==> src/rtl/hsv_range_detect_pkg.sv <==
// Shared types and constants for the HSV range detector: FSM states, HSV_data
// channel layout and the default mask value for in-range pixels.
package hsv_range_detect_pkg;

  typedef enum logic [0:0] {
    StWaitFrame = 1'b0,
    StInFrame   = 1'b1
  } state_e;

  localparam int unsigned ChanW  = 8;
  localparam int unsigned HueLsb = 16;
  localparam int unsigned SatLsb = 8;
  localparam int unsigned ValLsb = 0;

  localparam logic [23:0] MaskOnDefault = 24'hFFFFFF;

  function automatic logic [ChanW-1:0] chan_field(input logic [23:0] pix,
                                                  input int unsigned lsb);
    return pix[lsb +: ChanW];
  endfunction

endpackage

==> src/rtl/hsv_chan_cmp.sv <==
// Inclusive 8-bit range compare; with wrap enabled an inverted range (min > max)
// matches values outside the gap, otherwise it never matches.
module hsv_chan_cmp
  import hsv_range_detect_pkg::*;
(
  input  logic [ChanW-1:0] value_i,
  input  logic [ChanW-1:0] min_i,
  input  logic [ChanW-1:0] max_i,
  input  logic             wrap_en_i,
  output logic             match_o
);

  logic ge_min;
  logic le_max;

  always_comb begin
    ge_min = (value_i >= min_i);
    le_max = (value_i <= max_i);
    if (min_i <= max_i) begin
      match_o = ge_min & le_max;
    end else begin
      match_o = wrap_en_i & (ge_min | le_max);
    end
  end

endmodule

==> src/rtl/hsv_range_detect.sv <==
// Two-stage HSV threshold mask with per-frame bounding box and pixel count of
// the in-range pixels, published at each frame boundary.
module hsv_range_detect
  import hsv_range_detect_pkg::*;
#(
  parameter int unsigned CW      = 12,
  parameter logic [23:0] MASK_ON = MaskOnDefault
) (
  input  logic              clk,
  input  logic              rst,
  input  logic              HSV_hsync,
  input  logic              HSV_vsync,
  input  logic              HSV_de,
  input  logic [23:0]       HSV_data,
  input  logic [7:0]        h_min,
  input  logic [7:0]        h_max,
  input  logic [7:0]        s_min,
  input  logic [7:0]        s_max,
  input  logic [7:0]        v_min,
  input  logic [7:0]        v_max,
  output logic              MASK_hsync,
  output logic              MASK_vsync,
  output logic              MASK_de,
  output logic [23:0]       MASK_data,
  output logic [CW-1:0]     bbox_x_min,
  output logic [CW-1:0]     bbox_x_max,
  output logic [CW-1:0]     bbox_y_min,
  output logic [CW-1:0]     bbox_y_max,
  output logic [2*CW-1:0]   pix_cnt,
  output logic              bbox_valid,
  output logic              frame_done
);

  localparam int unsigned PW = 2 * CW;
  localparam logic [CW-1:0] CntMax = '1;
  localparam logic [PW-1:0] PixMax = '1;

  // Shadow thresholds, frozen for the whole frame
  logic [7:0] h_min_q, h_max_q, s_min_q, s_max_q, v_min_q, v_max_q;

  logic          vsync_in_q, de_in_q;
  logic          vsync_rise, de_fall;
  logic [CW-1:0] x_cnt_q, x_cnt_d, y_cnt_q, y_cnt_d;
  logic          h_match, s_match, v_match;

  // Stage 1
  logic          s1_hsync_q, s1_vsync_q, s1_de_q;
  logic          s1_h_match_q, s1_s_match_q, s1_v_match_q;
  logic [CW-1:0] s1_x_q, s1_y_q;

  // Stage 2
  logic          mask_hsync_q, mask_vsync_q, mask_de_q;
  logic [23:0]   mask_data_q;
  logic          pix_hit, boundary;

  state_e        state_q;
  logic [CW-1:0] acc_x_min_q, acc_x_max_q, acc_y_min_q, acc_y_max_q;
  logic [PW-1:0] acc_cnt_q;
  logic [CW-1:0] seed_x_min, seed_x_max, seed_y_min, seed_y_max;
  logic [PW-1:0] seed_cnt;
  logic [CW-1:0] upd_x_min, upd_x_max, upd_y_min, upd_y_max;
  logic [PW-1:0] upd_cnt;
  logic          acc_nz;
  logic [CW-1:0] pub_x_min_q, pub_x_max_q, pub_y_min_q, pub_y_max_q;
  logic [PW-1:0] pub_cnt_q;
  logic          pub_valid_q, frame_done_q;

  hsv_chan_cmp u_cmp_h (
    .value_i   (chan_field(HSV_data, HueLsb)),
    .min_i     (h_min_q),
    .max_i     (h_max_q),
    .wrap_en_i (1'b1),
    .match_o   (h_match)
  );

  hsv_chan_cmp u_cmp_s (
    .value_i   (chan_field(HSV_data, SatLsb)),
    .min_i     (s_min_q),
    .max_i     (s_max_q),
    .wrap_en_i (1'b0),
    .match_o   (s_match)
  );

  hsv_chan_cmp u_cmp_v (
    .value_i   (chan_field(HSV_data, ValLsb)),
    .min_i     (v_min_q),
    .max_i     (v_max_q),
    .wrap_en_i (1'b0),
    .match_o   (v_match)
  );

  always_comb begin
    vsync_rise = HSV_vsync & ~vsync_in_q;
    de_fall    = de_in_q & ~HSV_de;

    x_cnt_d = x_cnt_q;
    if (de_fall) begin
      x_cnt_d = '0;
    end else if (HSV_de && (x_cnt_q != CntMax)) begin
      x_cnt_d = x_cnt_q + CW'(1);
    end

    y_cnt_d = y_cnt_q;
    if (vsync_rise) begin
      y_cnt_d = '0;
    end else if (de_fall && (y_cnt_q != CntMax)) begin
      y_cnt_d = y_cnt_q + CW'(1);
    end
  end

  always_ff @(posedge clk) begin
    if (rst) begin
      h_min_q    <= '0;
      h_max_q    <= '0;
      s_min_q    <= '0;
      s_max_q    <= '0;
      v_min_q    <= '0;
      v_max_q    <= '0;
      vsync_in_q <= 1'b0;
      de_in_q    <= 1'b0;
      x_cnt_q    <= '0;
      y_cnt_q    <= '0;
    end else begin
      if (vsync_rise) begin
        h_min_q <= h_min;
        h_max_q <= h_max;
        s_min_q <= s_min;
        s_max_q <= s_max;
        v_min_q <= v_min;
        v_max_q <= v_max;
      end
      vsync_in_q <= HSV_vsync;
      de_in_q    <= HSV_de;
      x_cnt_q    <= x_cnt_d;
      y_cnt_q    <= y_cnt_d;
    end
  end

  always_ff @(posedge clk) begin
    if (rst) begin
      s1_hsync_q   <= 1'b0;
      s1_vsync_q   <= 1'b0;
      s1_de_q      <= 1'b0;
      s1_h_match_q <= 1'b0;
      s1_s_match_q <= 1'b0;
      s1_v_match_q <= 1'b0;
      s1_x_q       <= '0;
      s1_y_q       <= '0;
      mask_hsync_q <= 1'b0;
      mask_vsync_q <= 1'b0;
      mask_de_q    <= 1'b0;
      mask_data_q  <= '0;
    end else begin
      s1_hsync_q   <= HSV_hsync;
      s1_vsync_q   <= HSV_vsync;
      s1_de_q      <= HSV_de;
      s1_h_match_q <= h_match;
      s1_s_match_q <= s_match;
      s1_v_match_q <= v_match;
      s1_x_q       <= x_cnt_q;
      s1_y_q       <= y_cnt_q;
      mask_hsync_q <= s1_hsync_q;
      mask_vsync_q <= s1_vsync_q;
      mask_de_q    <= s1_de_q;
      mask_data_q  <= pix_hit ? MASK_ON : 24'h000000;
    end
  end

  // Boundary is seen the cycle before MASK_vsync rises so that the published
  // statistics and frame_done appear together with the rising MASK_vsync.
  always_comb begin
    pix_hit  = s1_de_q & s1_h_match_q & s1_s_match_q & s1_v_match_q;
    boundary = s1_vsync_q & ~mask_vsync_q;
    acc_nz   = (acc_cnt_q != '0);

    seed_x_min = pix_hit ? s1_x_q : '1;
    seed_y_min = pix_hit ? s1_y_q : '1;
    seed_x_max = pix_hit ? s1_x_q : '0;
    seed_y_max = pix_hit ? s1_y_q : '0;
    seed_cnt   = pix_hit ? PW'(1) : '0;

    upd_x_min = (pix_hit && (s1_x_q < acc_x_min_q)) ? s1_x_q : acc_x_min_q;
    upd_y_min = (pix_hit && (s1_y_q < acc_y_min_q)) ? s1_y_q : acc_y_min_q;
    upd_x_max = (pix_hit && (s1_x_q > acc_x_max_q)) ? s1_x_q : acc_x_max_q;
    upd_y_max = (pix_hit && (s1_y_q > acc_y_max_q)) ? s1_y_q : acc_y_max_q;
    upd_cnt   = (pix_hit && (acc_cnt_q != PixMax)) ? acc_cnt_q + PW'(1) : acc_cnt_q;
  end

  always_ff @(posedge clk) begin
    if (rst) begin
      state_q      <= StWaitFrame;
      acc_x_min_q  <= '1;
      acc_y_min_q  <= '1;
      acc_x_max_q  <= '0;
      acc_y_max_q  <= '0;
      acc_cnt_q    <= '0;
      pub_x_min_q  <= '0;
      pub_x_max_q  <= '0;
      pub_y_min_q  <= '0;
      pub_y_max_q  <= '0;
      pub_cnt_q    <= '0;
      pub_valid_q  <= 1'b0;
      frame_done_q <= 1'b0;
    end else begin
      frame_done_q <= 1'b0;
      unique case (state_q)
        StWaitFrame: begin
          if (boundary) begin
            state_q     <= StInFrame;
            acc_x_min_q <= seed_x_min;
            acc_y_min_q <= seed_y_min;
            acc_x_max_q <= seed_x_max;
            acc_y_max_q <= seed_y_max;
            acc_cnt_q   <= seed_cnt;
          end else begin
            acc_x_min_q <= '1;
            acc_y_min_q <= '1;
            acc_x_max_q <= '0;
            acc_y_max_q <= '0;
            acc_cnt_q   <= '0;
          end
        end
        StInFrame: begin
          if (boundary) begin
            frame_done_q <= 1'b1;
            pub_valid_q  <= acc_nz;
            pub_cnt_q    <= acc_cnt_q;
            pub_x_min_q  <= acc_nz ? acc_x_min_q : '0;
            pub_x_max_q  <= acc_nz ? acc_x_max_q : '0;
            pub_y_min_q  <= acc_nz ? acc_y_min_q : '0;
            pub_y_max_q  <= acc_nz ? acc_y_max_q : '0;
            acc_x_min_q  <= seed_x_min;
            acc_y_min_q  <= seed_y_min;
            acc_x_max_q  <= seed_x_max;
            acc_y_max_q  <= seed_y_max;
            acc_cnt_q    <= seed_cnt;
          end else begin
            acc_x_min_q <= upd_x_min;
            acc_y_min_q <= upd_y_min;
            acc_x_max_q <= upd_x_max;
            acc_y_max_q <= upd_y_max;
            acc_cnt_q   <= upd_cnt;
          end
        end
        default: state_q <= StWaitFrame;
      endcase
    end
  end

  assign MASK_hsync = mask_hsync_q;
  assign MASK_vsync = mask_vsync_q;
  assign MASK_de    = mask_de_q;
  assign MASK_data  = mask_data_q;
  assign bbox_x_min = pub_x_min_q;
  assign bbox_x_max = pub_x_max_q;
  assign bbox_y_min = pub_y_min_q;
  assign bbox_y_max = pub_y_max_q;
  assign pix_cnt    = pub_cnt_q;
  assign bbox_valid = pub_valid_q;
  assign frame_done = frame_done_q;

endmodule

==> config.mk <==
export PLATFORM = asap7
export DESIGN_NAME = hsv_range_detect
export DESIGN_NICKNAME = d
export VERILOG_FILES = /design/src/rtl/hsv_range_detect_pkg.sv /design/src/rtl/hsv_chan_cmp.sv /design/src/rtl/hsv_range_detect.sv
export SDC_FILE = /design/constraint.sdc
export NUM_CORES = 1
export LEC_CHECK = 0
export ABC_AREA = 0
export BUFFER_PORTS_ARGS = -buffer_cell BUFx2_ASAP7_75t_R
export CAP_MARGIN = 10
export CORE_MARGIN = 3
export CORE_UTILIZATION = 50
export CORNER = BC
export CTS_CLUSTER_SIZE = 28
export DETAILED_ROUTE_END_ITERATION = 10
export PLACE_DENSITY = 0.72
export SYNTH_ARGS = -nofsm -noshare
export SYNTH_HDL_FRONTEND = slang
export SYNTH_SLANG_ARGS = --single-unit
export TNS_END_PERCENT = 30
==> constraint.sdc <==
# times in ps, capacitances in fF
create_clock -name clk -period 390 [get_ports clk]
set_clock_uncertainty 5 [all_clocks]
set_input_delay 58.5 -clock clk [delete_from_list [all_inputs] [get_ports clk]]
set_output_delay 58.5 -clock clk [all_outputs]
set_load 1 [all_outputs]
### Yosys cells after proc, flatten, opt, wreduce, memory -nomap -nowiden

Cells that the tools add are included.

| word-level totals | value |
|---|---|
| register bits | 276 |
| input port bits | 77 |
| output and inout bits | 101 |
| word-level logic and storage cells | 120 |

| cells by class | value |
|---|---|
| magnitude comparators | 13 |
| bitwise logic cells | 16 |
| mux-type cells | 33 |
| reduce and logical (&&, ||, !) cells | 14 |
| add/subtract/negate cells | 3 |
| equality and inequality tests | 8 |

Operators with widths:

| cell | count |
|---|---|
| 12-bit 2-to-1 mux | 20 |
| 12-bit one-hot mux with 2 select lines | 4 |
| 24-bit 2-to-1 mux | 3 |
| 8-bit <= comparator | 6 |
| 24-bit one-hot mux with 2 select lines | 1 |
| 12-bit by 1-bit adder with 12-bit output, second input constant | 2 |
| 24-bit by 1-bit adder with 24-bit output, second input constant | 1 |
| 8-bit >= comparator | 3 |
| 12-bit > comparator | 2 |
| 12-bit < comparator | 2 |
| 12-bit != test, second input constant | 2 |
| 24-bit != test, second input constant | 1 |
| 24-bit nonzero test | 1 |
| 3-bit by 2-bit != test with 1-bit output, second input constant | 5 |
| 2-bit OR reduction | 5 |
| 1-bit AND | 9 |
| 1-bit logical AND | 7 |
| 1-bit NOT | 6 |
| 1-bit 2-to-1 mux | 5 |
| 2-bit AND reduction | 1 |
| 1-bit OR | 1 |

### Longest topological paths before layout

Gate-level depths: netlist of the first run.

| logic depth | value |
|---|---|
| depth in word-level cells | 7 |
| gate-level depth with buffers | 9 |
| gate-level depth less buffers | 7 |

### By module

Synthesis of the first run repeated with hierarchy kept, for this count alone.

| second synthesis, totals | value |
|---|---|
| cell total of the unflattened synthesis | 1506 |
| area, all modules | 193.025 sq um |

Modules (own cells, without submodules):

| module | instances | cells an instance | seq. area each (sq um) | area each (sq um) |
|---|---|---|---|---|
| hsv_range_detect | 1 | 1281 | 73.775 | 168.005 |
| hsv_chan_cmp | 3 | 75 | 0.000 | 8.340 |

### Worst setup path before layout of the first run

No wires, ideal clock.

| path | value |
|---|---|
| path type | register to register |
| from | register s1_y_q[7] |
| to | register acc_y_max_q[2] |
| buffers on the path | 1 |
| period minus slack after synthesis | 262.4 ps |
| path slack | 127.6 ps |
| arrival | 242.2 ps |
| required time | 369.8 ps |
| setup time | 15.2 ps |
| stages on the path, launching flop included | 9 |
| cells stage by stage | DFFHQNx1 -> XNOR2x2 -> OA211x2 -> OA211x2 -> OA211x2 -> OAI21x1 -> BUFx3 -> AO211x2 -> OA211x2 |

| between the ends | value |
|---|---|
| cells in the longest elaborated chain, start to end | 3 |

RTL lines:

| what | RTL line | source |
|---|---|---|
| start: declaration | hsv_range_detect.sv:49 | `logic [CW-1:0] s1_x_q, s1_y_q;` |
| start signal: assignment | hsv_range_detect.sv:161 | `s1_y_q <= y_cnt_q;` |
| 12-bit > comparator | hsv_range_detect.sv:185 | `upd_y_max = (pix_hit && (s1_y_q > acc_y_max_q)) ? s1_y_q : acc_y_max_q;` |
| 1-bit logical AND | hsv_range_detect.sv:185 |  |
| 3-bit by 2-bit != test with 1-bit output (no source line) | -- |  |
| end signal: assignment | hsv_range_detect.sv:213 | `acc_y_max_q <= seed_y_max;` |
| end signal: assignment | hsv_range_detect.sv:235 | `acc_y_max_q <= seed_y_max;` |
| end signal: assignment | hsv_range_detect.sv:241 | `acc_y_max_q <= upd_y_max;` |
| end: declaration | hsv_range_detect.sv:57 | `logic [CW-1:0] acc_x_min_q, acc_x_max_q, acc_y_min_q, acc_y_max_q;` |

No other way between the ends.
A chain may end at the register's enable or synchronous reset.

### Worst setup path after layout of the first run

| path | value |
|---|---|
| from | register s1_vsync_q |
| to | register acc_y_max_q[7] |

| between the ends | value |
|---|---|
| cells in the longest elaborated chain, start to end | 3 |
| elaborated cells on any way between the ends | 5 |
| those cells by class | eq/ne (1); mux (3); bitwise (1) |

RTL lines:

| what | RTL line | source |
|---|---|---|
| start: declaration | hsv_range_detect.sv:47 | `logic s1_hsync_q, s1_vsync_q, s1_de_q;` |
| start signal: assignment | hsv_range_detect.sv:155 | `s1_vsync_q <= HSV_vsync;` |
| 1-bit AND (*) | hsv_range_detect.sv:173 | `boundary = s1_vsync_q & ~mask_vsync_q;` |
| 12-bit 2-to-1 mux (on tied branches) | hsv_range_detect.sv:224, hsv_range_detect.sv:208 |  |
| 12-bit one-hot mux with 2 select lines | hsv_range_detect.sv:206 | `unique case (state_q)` |

Every way passes the cells marked *; elsewhere a longest branch is shown, timed or not.

==> results.sh, run 1 <==
export IMPL_detail_route_vias_per_cell=7.53
export IMPL_clkSinkCount=253
export IMPL_holdCritPathClass="in2reg"
export IMPL_dieArea_um2=641
export IMPL_r2r_cells=5
export IMPL_power_share_sequential_pct=48.6
export IMPL_ys_types=38
export IMPL_cts_made_buffers=30
export IMPL_power_internal_mw=1.65
export IMPL_critical_path_max_stage_delay_ps=77
export IMPL_standard_cell_with_the_maximum_stage_delay_on_the_critical_path="OA211x2"
export IMPL_grt_max_degree=83
export IMPL_clk_pin_slew_worst_paths_ps=12
export IMPL_power_static_leakage_nw=134
export IMPL_via_count=13200
export IMPL_rrSetupSlack_ps=91
export IMPL_timing_rr_end="acc_y_max_q[7]"
export IMPL_cp_end_kind="register"
export IMPL_clock_fmax_mhz=3340
export IMPL_clock_tree_htree_level_count=1
export IMPL_core_region_area_um2=364
export IMPL_numPlacedInstances=1640
export IMPL_wirelength_m2_mm=1.51
export IMPL_initial_core_util_pct=51.2
export IMPL_max_clock_path_buffers=3
export IMPL_critPathBufInv=1
export IMPL_synth_largest_area_cell="DFFHQNx1"
export IMPL_drtIter0Drc=321
export IMPL_dr_wl_m4_um=440
export IMPL_stdcell_area_um2=208
export IMPL_layout_fillers=1841
export IMPL_critical_path_peak_fanout=72
export IMPL_post_synthesis_instance_area_um2=187
export IMPL_cts_setup_buffers=0
export IMPL_vias_in_the_first_global_route=11900
export IMPL_crit_type="reg2reg"
export IMPL_diodes=0
export IMPL_ys_top_cells_by_area="DFFHQNx1, OA211x2, NAND2x1"
export IMPL_min_path_cells=3
export IMPL_area_delta_synth_final_pct=11.7
export IMPL_placed_cell_area_um2=197
export IMPL_die_width_um=25.3
export IMPL_timing_final_crit_period_ps=299
export IMPL_cp_top_family="compound AO/OA/AOI/OAI gates"
export IMPL_timing_final_crit_share_pct=76.8
export IMPL_clock_tree_from_tritoncts="built"
export IMPL_synth_seq_area_share_pct=39.5
export IMPL_layout_drive_gt1_share_pct=40.6
export IMPL_synth_ff_type="DFFHQNx1"
export IMPL_startpoint_type="register"
export IMPL_cp_cell_sequence="INVx1 -> NAND2x1 -> AOI21x1 -> OA21x2 -> OA211x2"
export IMPL_global_route_overflow_total=0
export IMPL_grt_pass1_wl_mm=6.18
export IMPL_max_cap_violations=0
export IMPL_p_clk_share_pct=38.6
export IMPL_ys_seq_elements=253
export IMPL_detailed_place_hpwl_mm=2.92
export IMPL_die_height_um=25.3
export IMPL_power_density_over_cell_area_mw_per_mm2=10400
export IMPL_layout_setup_ws_ps=90.6
export IMPL_synth_top_cells_by_count="DFFHQNx1, INVx1, OA211x2"
export IMPL_detail_route_wirelength_mm=3.98
export IMPL_worstSkewPairLatency_ps=77
export IMPL_worst_hold_startpoint="HSV_vsync"
export IMPL_arrival_ps=363
export IMPL_synth_most_common_cell="DFFHQNx1"
export IMPL_final_core_utilization_pct=57.2
export IMPL_post_synth_inst_count=1423
export IMPL_nets=1664
export IMPL_regToRegStartpoint="s1_vsync_q"
export IMPL_hold_path_endpoint="s1_vsync_q"
export IMPL_cts_root_buf="BUFx4"
export IMPL_routedWlPerCell_um=2.28
export IMPL_report_final_setup_viol=0
export IMPL_worst_case_hold_slack_ps=7.62
export IMPL_synth_top_area_share_pct=39.5
export IMPL_total_switching_power_mw=0.523
export IMPL_fin_cells=1748
export IMPL_pre_cts_ws_ps=86.8
export IMPL_io_pin_count=178
export IMPL_synth_area_per_cell_um2=0.131
export IMPL_ys_warn_count=1
export IMPL_detail_route_first_pass_iterations=4
export IMPL_port_buffers=177
export IMPL_worstMarginPinSlew_ps=241
export IMPL_grt_total_usage_pct=7.12
export IMPL_wl_m3_mm=1.83
export IMPL_power_mw=2.18
export IMPL_postSynth_asyncResetShare_pct=0
export IMPL_combinational_power_share_pct=12.7
export IMPL_rsz0062_at_grt="false"
export IMPL_p_sw_share_pct=24.1
export IMPL_result_of_the_run="finished, final reports clean"
export IMPL_ir_worst_vdd_uv=3160
export IMPL_slew_viol_final=0
export IMPL_synth_net_count=1500
export IMPL_relSlewSlack_pct=24.6
export IMPL_drc_errors=0
export IMPL_total_negative_setup_slacks_ps=0
export IMPL_cp_required_ps=454
export IMPL_std_cell_rows=70
export IMPL_hold_viol_final=0
export IMPL_drtAntennaViolNets=0
export IMPL_gp_congestion=0.546
flip-flops by register name, indices dropped and copies added (netlist names), 8 cells and up:
signal and count:
h_min_q 8, bbox_x_min 12, s_max_q 8, bbox_y_max 12
s1_x_q 12, v_max_q 8, v_min_q 8, bbox_y_min 12
pix_cnt 24, acc_x_min_q 12, s_min_q 8, x_cnt_q 12
acc_y_max_q 12, bbox_x_max 12, acc_y_min_q 12, acc_cnt_q 24
y_cnt_q 12, acc_x_max_q 12, s1_y_q 12, h_max_q 8
cells in the final DEF, fill, tap and decap left out, drive strengths merged, types with 31 or more instances in the layout:
| cell type | n |
|---|---|
| OA21 | 64 |
| NAND2 | 110 |
| NOR2 | 100 |
| AND3 | 93 |
| AND2 | 31 |
| INV | 166 |
| BUF | 294 |
| OA211 | 127 |
| OR3 | 74 |
| DFFHQN | 253 |
power groups by stage:
stage / sequential, mW / clock, mW / combinational (mW)
final: 1.06 / 0.841 / 0.277
after global routing: 1.06 / 0.882 / 0.289
after CTS: 1.06 / 0.849 / 0.276
after detailed placement: 1.09 / 0 / 0.263
after global placement: 1.09 / 0 / 0.260
after floorplan: 1.08 / 0 / 0.229
per-layer routing:
| layer | track usage [%] | part of all wire, % |
|---|---|---|
| M2 | 15.8 | 38 |
| M3 | 13.8 | 46 |
| M4 | 2.89 | 11 |
| M5 | 2.18 | 4.9 |
| M6 | 0 | 0 |
| M7 | 0 | 0 |
cell type report:
class	count	area [µm²]	share of cell area (%)
multi-input cells	895	97.6	46.8
flip-flops and latches	253	73.8	35.4
repair buffers	242	18.0	8.62
clock buffers	52	7.70	3.69
inverters	165	7.22	3.46
well taps	140	4.08	1.96
clock inverters	1	0.102	0.0490
kinds of logic (layout without fill, tap and decap cells):
logic type,after synthesis,in the layout,share of synthesized area [%]
simple gates,479,479,23.0
compound gates,359,359,24.6
buf+inv,275,460,8.22
flops,253,253,39.5
xor+xnor,39,39,3.35
fa+ha+maj,18,18,1.27
repair_timing:
action,CTS,global route
gates resized for setup,0,0
hold endpoints to repair,53,0
hold buffers,55,0
worst max-delay path by stage:
| stage | from | end | slack, ps | cells after the start |
|---|---|---|---|---|
| floorplan | s1_y_q[7] | acc_y_max_q[2] | 128 | 8 |
| global placement | s1_y_q[7] | acc_y_max_q[5] | 93 | 7 |
| detailed placement | s1_y_q[7] | acc_y_max_q[6] | 87 | 7 |
| CTS | s1_y_q[7] | acc_y_max_q[6] | 92 | 7 |
| global route | s1_x_q[7] | acc_x_max_q[9] | 83 | 7 |
| finish | s1_vsync_q | acc_y_max_q[7] | 91 | 5 |
tightest hold or removal path, stage by stage:
cell    delay [ps]
BUFx2           12
BUFx2           14
AND2x2          14
Note: power is estimated with default switching activity, not from simulation.
==> run 2: changes to the inputs <==
==> constraint.sdc (replaced) <==
# times in ps, capacitances in fF
create_clock -name clk -period 300 [get_ports clk]
set_clock_uncertainty 5 [all_clocks]
set_input_delay 45 -clock clk [delete_from_list [all_inputs] [get_ports clk]]
set_output_delay 45 -clock clk [all_outputs]
set_load 1 [all_outputs]
==> run 2 against run 1 <==
Against the previous run: critical path depth up 2; cell area up 2.9%; maximum frequency up 13%; flip-flop and latch count unchanged; sequential power up 30%; hold slack worse by 1.2 ps; wire length up 3.7%; largest cell class unchanged; global-route usage up 0.31 points; total power up 30%; clock power up 27%; clock-buffer cell count down 1; first-iteration DRC count up 11%.
==> results.sh, run 2 (same netlist as run 1, synthesis figures left out) <==
export IMPL_result_of_the_run="finished, final reports clean"
export IMPL_grt_total_usage_pct=7.42
export IMPL_cp_end_kind="register"
export IMPL_slew_viol_final=0
export IMPL_cp_required_ps=365
export IMPL_detail_route_vias_per_cell=7.35
export IMPL_detailed_place_hpwl_mm=3.01
export IMPL_layout_fillers=1811
export IMPL_layout_drive_gt1_share_pct=43.3
export IMPL_detail_route_wirelength_mm=4.13
export IMPL_critical_path_peak_fanout=7
export IMPL_detail_route_first_pass_iterations=4
export IMPL_worstMarginPinSlew_ps=158
export IMPL_clock_fmax_mhz=3760
export IMPL_core_region_area_um2=364
export IMPL_gp_congestion=0.567
export IMPL_cts_made_buffers=30
export IMPL_report_final_setup_viol=0
export IMPL_area_delta_synth_final_pct=14.9
export IMPL_port_buffers=177
export IMPL_nets=1743
export IMPL_holdCritPathClass="in2reg"
export IMPL_numPlacedInstances=1661
export IMPL_arrival_ps=331
export IMPL_relSlewSlack_pct=50.5
export IMPL_drtIter0Drc=356
export IMPL_max_cap_violations=0
export IMPL_drtAntennaViolNets=0
export IMPL_vias_in_the_first_global_route=12500
export IMPL_std_cell_rows=70
export IMPL_mostFrequentLayoutCell="BUFx2"
export IMPL_startpoint_type="register"
export IMPL_diodes=0
export IMPL_routedWlPerCell_um=2.26
export IMPL_cts_root_buf="BUFx4"
export IMPL_via_count=13400
export IMPL_max_clock_path_buffers=3
export IMPL_hold_viol_final=0
export IMPL_cts_setup_buffers=0
export IMPL_dieArea_um2=641
export IMPL_ir_worst_vdd_uv=3840
export IMPL_cp_cell_sequence="OR4x1 -> OR5x1 -> OAI21x1 -> OR5x1 -> OR3x1 -> XOR2x2 -> AND2x2"
export IMPL_power_static_leakage_nw=139
export IMPL_grt_pass1_wl_mm=6.39
export IMPL_io_pin_count=178
export IMPL_clock_tree_htree_level_count=1
export IMPL_layout_common_cells="BUFx2, DFFHQNx1, INVx1"
export IMPL_clkSinkCount=253
export IMPL_standard_cell_with_the_maximum_stage_delay_on_the_critical_path="DFFHQNx1"
export IMPL_grt_max_degree=59
export IMPL_die_height_um=25.3
export IMPL_worstSkewPairLatency_ps=78
export IMPL_clock_tree_from_tritoncts="built"
export IMPL_critical_path_max_stage_delay_ps=50
export IMPL_drc_errors=0
export IMPL_clk_pin_slew_worst_paths_ps=13
export IMPL_total_negative_setup_slacks_ps=0
export IMPL_power_density_over_cell_area_mw_per_mm2=13200
export IMPL_timing_final_crit_share_pct=88.7
export IMPL_global_route_overflow_total=0
export IMPL_rsz0062_at_grt="false"
export IMPL_fin_cells=1825
export IMPL_cp_common_cell="OR5x1"
export IMPL_power_mw=2.84
export IMPL_initial_core_util_pct=51.2
export IMPL_timing_final_crit_period_ps=266
export IMPL_die_width_um=25.3
export IMPL_crit_type="reg2reg"
[run 2: cell types whose count changed in the layout (fill, tap and decap cells not counted), sizes merged]
cell | previous run | this run
BUF | 294 | 372
INV | 166 | 165
[run 2: area by class of cell]
type | instances | area [µm²] | area share [%]
multi-input cells | 895 | 97.6 | 45.5
inverters | 165 | 7.22 | 3.36
well taps | 140 | 4.08 | 1.90
repair buffers | 321 | 24.3 | 11.3
clock buffers | 51 | 7.52 | 3.51
flip-flops and latches | 253 | 73.8 | 34.4
[run 2: power by group]
part	switching (mW)	internal, mW	leakage, nW
Combinational	0.179	0.210	91.7
Sequential	0.0490	1.33	40.7
Clock	0.457	0.616	6.28
Total	0.685	2.15	139
[run 2: timing repair]
| item | in CTS | in global routing |
|---|---|---|
| hold buffers | 112 | 1 |
| gates resized for setup | 0 | 0 |
| endpoints found under the hold margin | 58 | 1 |
[run 2: critical path: cells and delay by family, from the launching register on]
family                    cells  cell delay (ps)
and+or+nand+nor               5              149
DFF                           1               50
xor gates and xnor gates      1               27
AOI/OAI and AO/OA             1               24
[run 2: per-stage QoR]
stage / worst slack (ps) / area, µm² / utilization [%] / hold slack [ps]
after floorplan: 37.6 / 187 / - / 27.8
after global placement: 36.4 / 199 / 54.6 / 28.0
after detailed placement: 31.7 / 199 / 54.6 / 28.2
after CTS: 35.8 / 214 / 58.9 / 1.09
after global routing: 28.8 / 215 / 58.9 / 0.0280
final: 34.0 / 215 / 58.9 / 6.38
[run 2: per-layer routing]
metal  vias up  track usage, %  routed length, µm
M1        5409               -                  -
M2        7184            16.0               1550
M3         665            15.0               1960
M4         155            2.85                421
M5           4            2.13                194
M6           4               0                  0
M7           -               0                  0
[run 2: final timing paths]
kind	startpoint	endpoint	slack [ps]	cells past startpoint
min reg2reg	s1_hsync_q	MASK_hsync	29	1
min	v_max[1]	v_max_q[1]	6	4
max	y_cnt_q[0]	y_cnt_q[9]	34	7
max reg2reg	y_cnt_q[0]	y_cnt_q[9]	34	7
==> run 3: changes to the inputs <==
--- a/config.mk
+++ b/config.mk
@@ -16,5 +16,6 @@
 export PLACE_DENSITY = 0.72
 export SYNTH_ARGS = -nofsm -noshare
 export SYNTH_HDL_FRONTEND = slang
+export SYNTH_HIERARCHICAL = 1
+export SYNTH_MINIMUM_KEEP_SIZE = 0
 export SYNTH_SLANG_ARGS = --single-unit
-export TNS_END_PERCENT = 30
==> run 3 against run 2 <==
Against the previous run: clock power rose by 10%; synthesized cell count rose by 5.8%; critical path depth rose by 1; die area rose by 2.6%; cell area rose by 3.3%; wire length fell by 1.1%; sequential power barely moved; area after synthesis rose by 3.4%; critical path type unchanged; largest cell class unchanged.
==> results.sh, run 3 <==
export IMPL_ys_types=40
export IMPL_detail_route_vias_per_cell=7.02
export IMPL_power_density_over_cell_area_mw_per_mm2=13200
export IMPL_vias_in_the_first_global_route=12600
export IMPL_synth_largest_area_cell="DFFHQNx1"
export IMPL_postSynth_asyncResetShare_pct=0
export IMPL_std_cell_rows=71
export IMPL_drc_errors=0
export IMPL_clk_pin_slew_worst_paths_ps=13
export IMPL_worstSkewPairLatency_ps=78
export IMPL_cp_end_kind="register"
export IMPL_die_width_um=25.6
export IMPL_synth_top_area_share_pct=38.2
export IMPL_power_internal_mw=2.24
export IMPL_synth_top_cells_by_count="DFFHQNx1, INVx1, NAND2x1"
export IMPL_combinational_power_share_pct=14.0
export IMPL_ys_top_cells_by_area="DFFHQNx1, NAND2x1, OA211x2"
export IMPL_final_core_utilization_pct=59.0
export IMPL_ys_seq_elements=253
export IMPL_port_buffers=177
export IMPL_placed_cell_area_um2=206
export IMPL_max_cap_violations=0
export IMPL_diodes=0
export IMPL_holdCritPathClass="in2reg"
export IMPL_wl_m3_mm=1.86
export IMPL_clock_tree_from_tritoncts="built"
export IMPL_timing_rr_end="acc_cnt_q[21]"
export IMPL_worst_hold_startpoint="HSV_vsync"
export IMPL_standard_cell_with_the_maximum_stage_delay_on_the_critical_path="DFFHQNx1"
export IMPL_cp_cell_sequence="OR3x2 -> OR5x1 -> OR5x1 -> OR5x1 -> BUFx3 -> OR4x1 -> NAND2x1 -> AND3x1"
export IMPL_detail_route_wirelength_mm=4.09
export IMPL_synth_most_common_cell="DFFHQNx1"
export IMPL_worstMarginPinSlew_ps=169
export IMPL_critPathBufInv=1
export IMPL_startpoint_type="register"
export IMPL_nets=1824
export IMPL_r2r_cells=8
export IMPL_cts_made_buffers=30
export IMPL_initial_core_util_pct=51.4
export IMPL_synth_ff_type="DFFHQNx1"
export IMPL_crit_type="reg2reg"
export IMPL_layout_drive_gt1_share_pct=41.9
export IMPL_global_route_overflow_total=0
export IMPL_die_height_um=25.6
export IMPL_stdcell_area_um2=222
export IMPL_slew_viol_final=0
export IMPL_cts_setup_buffers=0
export IMPL_ys_warn_count=35
export IMPL_mostFrequentLayoutCell="BUFx2"
export IMPL_gp_congestion=0.542
export IMPL_wirelength_m2_mm=1.57
export IMPL_via_count=13400
export IMPL_grt_pass1_wl_mm=6.39
export IMPL_power_static_leakage_nw=144
export IMPL_result_of_the_run="finished, final reports clean"
export IMPL_detailed_place_hpwl_mm=3.06
export IMPL_dr_wl_m4_um=501
export IMPL_clkSinkCount=253
export IMPL_ir_worst_vdd_uv=4340
export IMPL_total_negative_setup_slacks_ps=0
export IMPL_fin_cells=1911
export IMPL_power_share_sequential_pct=45.9
export IMPL_total_switching_power_mw=0.691
export IMPL_grt_total_usage_pct=7.28
export IMPL_clock_fmax_mhz=3610
export IMPL_report_final_setup_viol=0
export IMPL_critical_path_peak_fanout=6
export IMPL_arrival_ps=341
export IMPL_layout_common_cells="BUFx2, DFFHQNx1, INVx1"
export IMPL_area_delta_synth_final_pct=14.9
export IMPL_holdBufCountCts=103
export IMPL_post_synth_inst_count=1506
export IMPL_rrSetupSlack_ps=23
export IMPL_post_synthesis_instance_area_um2=193
export IMPL_dieArea_um2=658
export IMPL_hold_viol_final=0
export IMPL_layout_fillers=1853
export IMPL_cts_root_buf="BUFx4"
export IMPL_drtIter0Drc=318
export IMPL_io_pin_count=178
export IMPL_core_region_area_um2=376
export IMPL_cp_required_ps=364
export IMPL_critical_path_max_stage_delay_ps=45
export IMPL_min_path_cells=4
export IMPL_relSlewSlack_pct=47.0
export IMPL_cp_top_family="simple AND/OR/NAND/NOR gates"
export IMPL_synth_seq_area_share_pct=38.2
export IMPL_cts_repair_resized=0
export IMPL_critical_path_depth=8
export IMPL_rsz0062_at_grt="false"
export IMPL_p_clk_share_pct=40.1
export IMPL_power_mw=2.93
export IMPL_synth_area_per_cell_um2=0.128
export IMPL_clock_tree_htree_level_count=1
export IMPL_max_clock_path_buffers=3
export IMPL_routedWlPerCell_um=2.14
export IMPL_drtAntennaViolNets=0
export IMPL_timing_final_crit_period_ps=277
export IMPL_cp_common_cell="OR5x1"
export IMPL_detail_route_first_pass_iterations=3
export IMPL_numPlacedInstances=1754
export IMPL_hold_path_endpoint="s1_vsync_q"
export IMPL_regToRegStartpoint="acc_cnt_q[1]"
export IMPL_p_sw_share_pct=23.6
export IMPL_timing_final_crit_share_pct=92.4
export IMPL_grt_max_degree=52
-- run 3: cell types whose count changed in the layout (fill, tap and decap cells not counted), sizes merged, moves of 11 or more --
cell    before  now
AO211       26    0
AND3        93   29
OA211      127   93
AOI21       22    7
XOR2        16   45
AND2        31   63
XNOR2       23   45
AO21        18   43
AOI221       3   19
NAND2      110  132
OA22        15    4
INV        165  229
-- run 3: cell families after synthesis --
kind of cell / Yosys count / share of synthesized area (%)
AND/OR/NAND/NOR: 478 / 22.3
AO/OA/AOI/OAI: 332 / 21.5
buffers and inverters: 331 / 9.06
other: 2 / 0.0453
adder cells (fa/ha/maj): 20 / 1.36
XOR/XNOR: 90 / 7.55
flip-flops: 253 / 38.2
-- run 3: metrics by stage --
step / hold slack (ps) / setup WS, ps
2_1_floorplan: 27.8 / -3.87
3_3_place_gp: 28.1 / 24.0
3_5_place_dp: 28.1 / 21.7
4_1_cts: 1.62 / 23.8
5_1_grt: 0.774 / 16.5
6_report: 5.80 / 22.8
-- run 3: power groups by stage --
| stage | sequential [mW] | combinational [mW] | clock (mW) |
|---|---|---|---|
| 4_1_cts | 1.35 | 0.410 | 1.19 |
| 2_1_floorplan | 1.38 | 0.323 | 0 |
| 3_5_place_dp | 1.39 | 0.379 | 0 |
| 6_report | 1.35 | 0.410 | 1.18 |
| 3_3_place_gp | 1.39 | 0.376 | 0 |
| 5_1_grt | 1.35 | 0.430 | 1.23 |
-- run 3: final cells by class --
class / count / area (µm²) / area share [%]
tap: 142 / 4.14 / 1.87
tie: 3 / 0.131 / 0.0592
multi-input combinational: 920 / 102 / 45.9
sequential: 253 / 73.8 / 33.3
timing repair buffer: 310 / 23.3 / 10.5
inverter: 229 / 10.1 / 4.54
clock buffer: 54 / 8.47 / 3.82
-- run 3: tightest hold or removal path: stages --
cell and delay (ps):
BUFx2 12, BUFx2 14, BUFx2 13, AND2x2 13
-- run 3: worst max path at each step --
stage,from,endpoint
2_1_floorplan,acc_cnt_q[0],acc_cnt_q[22]
3_3_place_gp,acc_cnt_q[1],acc_cnt_q[21]
3_5_place_dp,acc_cnt_q[1],acc_cnt_q[21]
4_1_cts,acc_cnt_q[1],acc_cnt_q[21]
5_1_grt,acc_cnt_q[1],acc_cnt_q[21]
6_report,acc_cnt_q[1],acc_cnt_q[21]
-- run 3: metal layers --
metal  vias to the layer above  GRT usage, %
M1                        5490             -
M2                        7162          15.8
M3                         611          14.2
M4                         149          3.93
M5                           2          1.49
M6                           0             0
M7                           -             0
